===== config.mk =====
export PLATFORM = ihp-sg13g2
export DESIGN_NAME = seq_calculator
export DESIGN_NICKNAME = d
export VERILOG_FILES = /design/src/rtl/seq_calculator.sv
export SDC_FILE = /design/constraint.sdc
export NUM_CORES = 1
export LEC_CHECK = 0
export ABC_AREA = 1
export BUFFER_PORTS_ARGS = -buffer_cell sg13g2_buf_2
export CAP_MARGIN = 5
export CORE_MARGIN = 20
export CORE_UTILIZATION = 30
export CTS_CLUSTER_SIZE = 5
export DETAILED_ROUTE_END_ITERATION = 7
export PLACE_DENSITY = 0.48
export SYNTH_ARGS = -nofsm -noshare
export SYNTH_HDL_FRONTEND = slang
export SYNTH_SLANG_ARGS = --single-unit

===== constraint.sdc =====
create_clock -name i_clk -period 2.4 [get_ports i_clk]
set_clock_uncertainty 0.15 [all_clocks]
set_input_delay 0.24 -clock i_clk [delete_from_list [all_inputs] [get_ports i_clk]]
set_output_delay 0.24 -clock i_clk [all_outputs]
set_load 0.02 [all_outputs]

===== src/rtl/seq_calculator.sv =====
// Sequential calculator: add/sub in one step, shift-add multiply and
// restoring divide one bit per cycle, with start/busy/done handshake.
module seq_calculator #(
  parameter int WIDTH = 8
) (
  input  logic             i_clk,
  input  logic             i_rst_n,
  input  logic             i_start,
  input  logic [WIDTH-1:0] i_A,
  input  logic [WIDTH-1:0] i_B,
  input  logic [1:0]       i_selOperator,
  output logic             o_busy,
  output logic             o_done,
  output logic [WIDTH-1:0] o_result,
  output logic [WIDTH-1:0] o_result_hi,
  output logic             o_carry,
  output logic             o_overflow,
  output logic             o_divZero
);

  localparam int CW = $clog2(WIDTH + 1);

  typedef enum logic [1:0] {S_IDLE, S_CALC, S_DONE} state_t;

  state_t           r_state;
  logic [WIDTH-1:0] r_a, r_b;
  logic [1:0]       r_op;
  logic [CW-1:0]    r_cnt;
  // Multiply accumulator: upper WIDTH+1 bits collect partial sums, lower
  // WIDTH bits start as the multiplier and shift out LSB-first.
  logic [2*WIDTH:0] r_acc;
  // Divide: partial remainder (one guard bit) and dividend/quotient shifter.
  logic [WIDTH:0]   r_rem;
  logic [WIDTH-1:0] r_q;

  logic [WIDTH:0]   w_add, w_sub, w_mul_hi, w_rem_sh, w_diff;

  // Datapath for one add/sub result and one mul/div iteration.
  always_comb begin
    w_add    = {1'b0, r_a} + {1'b0, r_b};
    w_sub    = {1'b0, r_a} - {1'b0, r_b};
    w_mul_hi = r_acc[2*WIDTH:WIDTH] + (r_acc[0] ? {1'b0, r_a} : '0);
    w_rem_sh = {r_rem[WIDTH-1:0], r_q[WIDTH-1]};
    w_diff   = w_rem_sh - {1'b0, r_b};
  end

  // Control FSM with registered handshake and result outputs.
  always_ff @(posedge i_clk) begin
    if (!i_rst_n) begin
      r_state     <= S_IDLE;
      r_a         <= '0;
      r_b         <= '0;
      r_op        <= '0;
      r_cnt       <= '0;
      r_acc       <= '0;
      r_rem       <= '0;
      r_q         <= '0;
      o_busy      <= 1'b0;
      o_done      <= 1'b0;
      o_result    <= '0;
      o_result_hi <= '0;
      o_carry     <= 1'b0;
      o_overflow  <= 1'b0;
      o_divZero   <= 1'b0;
    end else begin
      o_done <= 1'b0;
      case (r_state)
        S_IDLE: begin
          // A start coinciding with the done pulse is dropped.
          if (i_start && !o_done) begin
            r_a    <= i_A;
            r_b    <= i_B;
            r_op   <= i_selOperator;
            r_cnt  <= '0;
            r_acc  <= {{(WIDTH+1){1'b0}}, i_B};
            r_rem  <= '0;
            r_q    <= i_A;
            o_busy <= 1'b1;
            if (!i_selOperator[1] || (i_selOperator[0] && i_B == '0))
              r_state <= S_DONE;
            else
              r_state <= S_CALC;
          end
        end
        S_CALC: begin
          if (!r_op[0]) begin
            r_acc <= {1'b0, w_mul_hi, r_acc[WIDTH-1:1]};
          end else if (!w_diff[WIDTH]) begin
            r_rem <= w_diff;
            r_q   <= {r_q[WIDTH-2:0], 1'b1};
          end else begin
            r_rem <= w_rem_sh;
            r_q   <= {r_q[WIDTH-2:0], 1'b0};
          end
          r_cnt <= r_cnt + 1'b1;
          if (r_cnt == CW'(WIDTH - 1)) r_state <= S_DONE;
        end
        S_DONE: begin
          o_busy     <= 1'b0;
          o_done     <= 1'b1;
          o_carry    <= 1'b0;
          o_overflow <= 1'b0;
          o_divZero  <= 1'b0;
          r_state    <= S_IDLE;
          case (r_op)
            2'b00: begin
              o_result    <= w_add[WIDTH-1:0];
              o_result_hi <= '0;
              o_carry     <= w_add[WIDTH];
            end
            2'b01: begin
              o_result    <= w_sub[WIDTH-1:0];
              o_result_hi <= '0;
              o_carry     <= w_sub[WIDTH];
            end
            2'b10: begin
              o_result    <= r_acc[WIDTH-1:0];
              o_result_hi <= r_acc[2*WIDTH-1:WIDTH];
              o_overflow  <= |r_acc[2*WIDTH-1:WIDTH];
            end
            default: begin
              if (r_b == '0) begin
                o_result    <= '0;
                o_result_hi <= '0;
                o_divZero   <= 1'b1;
              end else begin
                o_result    <= r_q;
                o_result_hi <= r_rem[WIDTH-1:0];
              end
            end
          endcase
        end
        default: r_state <= S_IDLE;
      endcase
    end
  end

endmodule


==> results.md <==
- CP delay by family, top: simple AND/OR/NAND/NOR gates
- Area after DPL: 9288 um2
- WL Metal4: 555 um
- Final wirelength: 19390 um
- Minimum clock period: 1.966 ns
- Layout cell share with drive strength beyond 1: 0.1223
- Wl on Metal2: 9418 um
- Clock Pin Slew Worst Setup and Hold Paths: 0.03 ns
- Total of warnings raised by yosys: 1
- Initial DRC Count: 216
- Core area: 27070 um2
- Register area: 3772 um2
- DR vias: 4315
- Final Util: 0.3762
- Final Max Tran Viols: 0
- Power per standard cell area: 371.7 nW/um2
- Synth-to-layout area growth: 21.65%
- Worst-Margin Slew: 0.3967 ns
- Die W: 207.1 um
- Worst Hold Class: input port to register
- Net count, final: 772
- Final Cycle Share: 0.8193
- Crit path DAT: 2.00 ns
- Synth cell types: 33
- Crit path buf inv count: 1
- Synth Flop Type: dfrbpq_1
- Gate power share: 0.118
- I/O pin cnt: 42
- Worst Path Required: 2.43 ns
- Fmax: 0.5086 GHz
- Starting Density: 0.3092
- Max-Cap Viols: 0
- Slowest-stage cell, CP: dfrbpq_1
- TritonRoute pass-1 iters: 4
- Routed wl Metal3: 9394 um
- Die area: 42870 um2
- Fillers: 1787
- Routability cong.: 0.4964
- Max-fanout violation count: 1
- First-pass GRT wire length: 29660 um
- Post-route ant nets: 0
- Pleak: 1094 nW
- Top sig layer: Metal5
- RSZ-0062 raised after global routing: no
- H-tree depth: 4
- DRC: 0
- Initial antenna violation count: 0
- Worst-skew pair later-pin latency: 0.31 ns
- Status: complete, but fails checks
- Internal: 2.997 mW
- CTS Sinks: 77
- I/O Buffers: 41
- Congestion Overflow GR: 0
- Reg power frac: 0.502
- Place WS: 0.4342 ns
- Vias per inst: 5.738
- Mapped Cells: 598
- Row count: 43
- TAP cells: 0
- Peak per-stage delay on the critical path: 0.29 ns
- Root buffer cell: buf_8
- Number of global-route vias before repair: 4463
- Crit-path most repeated cell: nand2_2
- Clock buffer depth: 2
- Diodes inserted: 0
- CTS tree: built
- Cell Area, Synth: 8372 um2
- Sequential area share after synthesis: 0.4506
- Headroom to the max-slew limit: 0.8418
- Die Height: 207.1 um
- CP cell instances: nand2_2, a21oi_2, nand2_2, nand3_1, nand2_2, nand2_1, nand2_2, nand2_2, nand3_1, nand3_1, nand3_1, nand2_2, buf_1, nand2_1, nand3_1, a21oi_1
- Gr usage total: 0.06352
- TNS Setup: 0 ns
- Num CTS Buffers: 17
- Setup violators final: 0
- Kind of start point of the critical path: register
- IR drop worst, VDD: 0.01119 V
- Net Sw Frac: 0.2081
- Syn_area_per_cell: 14.00 um2
- DP HPWL: 15680 um
- Synth Register Bits: 77
- DR WL/cell: 25.78 um
- Total net switching power: 787.8 uW
- Largest net degree at the start of global routing: 17
- Multi-input logic area: 3925 um2
- Clock power frac: 0.380
- Crit path max fanout: 7
- Violated checks: max-fanout violations
- Critical path class: register to register
- Worst setup margin: 0.4338 ns
- Design Area, Final: 10180 um2
- Final Hold Viols: 0
- Crit. End Element: register
==> through the flow <==
step,cells,power [mW],hold slack [ns]
finish,752,3.786,0.01900
global route,752,3.952,0.004081
CTS,750,3.821,0.005025
detailed placement,724,2.353,0.1330
global placement,724,2.350,0.1290
floorplan,674,2.220,0.1146
==> cell usage after synthesis (all sizes together), types with 3 or more instances <==
cell    number  area, um2
a21oi       98      899.9
nand4        3      32.66
o21ai       76      689.5
nand3b       4      50.80
nor2b       18      166.9
nor3         7      70.76
a22oi       12      130.2
xor2         5      72.58
a21o         4      50.80
nor4         4      43.55
a221oi       3      43.55
xnor2       15      217.7
nand3       42      381.0
inv         69      399.2
nand2b       6      54.43
buf         27      268.5
nor2        33      250.4
nand2       91      733.0
dfrbpq      77       3772
==> area by class of cell <==
cell class              count  share of cell area
multi-input cells         424              0.3854
flip-flops and latches     77              0.3704
repair buffers             85             0.07500
clock buffers              17             0.07358
tie cells                  77             0.05487
inverters                  69             0.03919
clock inverters             3            0.001603
==> kinds of logic after synthesis <==
logic type                after synthesis  synth area share
AOI/OAI and AO/OA                     193            0.2167
xor gates and xnor gates               20           0.03468
buffers and inverters                  96           0.07976
DFF                                    77            0.4506
other                                   1         0.0008670
and+or+nand+nor                       211            0.2174
==> layout by cell type, fill, tap and decap left out <==
cell / n
inv_8: 1
nand3_1: 42
nor4_1: 4
buf_1: 36
nand2b_1: 6
a21oi_1: 96
buf_2: 41
a22oi_1: 12
a21o_1: 4
inv_1: 65
inv_2: 6
nor3_2: 1
o21ai_1: 76
buf_16: 16
xor2_1: 5
nand2_2: 20
a221oi_1: 3
and3_1: 1
dfrbpq_1: 77
nand3b_1: 4
nor2_1: 30
nor2b_2: 1
nand4_1: 3
and2_1: 1
tiehi: 77
dlygate4sd3_1: 8
xnor2_1: 15
a21oi_2: 2
buf_8: 1
nor2_2: 3
nor3_1: 6
and4_1: 1
nor2b_1: 17
nand2_1: 71
==> path summary, 6_finish.rpt <==
path	from	end	slack, ns	cells after the start
min reg2reg	r_cnt[2]$_SDFFE_PN0P_	r_cnt[2]$_SDFFE_PN0P_	0.13	2
max reg2reg	r_b[1]$_SDFFE_PN0P_	r_rem[1]$_SDFFE_PN0P_	0.43	16
max	r_b[1]$_SDFFE_PN0P_	r_rem[1]$_SDFFE_PN0P_	0.43	16
min	i_B[2]	r_b[2]$_SDFFE_PN0P_	0.02	3
==> metal layers <==
| layer | GRT usage | vias up |
|---|---|---|
| Metal4 | 0.0005232 | 2 |
| Metal5 | 0 | - |
| Metal1 | - | 2305 |
| Metal3 | 0.1119 | 87 |
| Metal2 | 0.1448 | 1921 |
==> worst register-to-register path, delay by kind of cell, from the launching register on <==
family / cells / stage delay [ns]
AND/OR/NAND/NOR: 13 / 1.09
flip-flops: 1 / 0.29
AO/OA/AOI/OAI: 2 / 0.17
buffers and inverters: 1 / 0.14
==> flip-flops by register name, summed over array words and instances (netlist names) <==
| signal | count |
|---|---|
| r_op | 2 |
| r_b | 8 |
| o_overflow | 1 |
| r_rem | 8 |
| o_busy | 1 |
| r_cnt | 4 |
| r_q | 8 |
| r_state | 2 |
| o_result_hi | 8 |
| r_a | 8 |
| o_divZero | 1 |
| o_result | 8 |
| r_acc | 16 |
| o_done | 1 |
| o_carry | 1 |
==> power groups by stage <==
| stage | registers, mW | clock network, mW | logic (mW) |
|---|---|---|---|
| floorplan | 1.89 | 0 | 0.328 |
| global placement | 1.92 | 0 | 0.434 |
| detailed placement | 1.92 | 0 | 0.436 |
| CTS | 1.90 | 1.47 | 0.445 |
| global route | 1.91 | 1.54 | 0.508 |
| finish | 1.90 | 1.44 | 0.448 |
==> timing repair <==
item                      CTS  global route
hold buffers                6             2
setup buffers               0             0
gates resized for setup     0             0
hold endpoints to repair    7             2
Power figures use the tool's default switching activity.
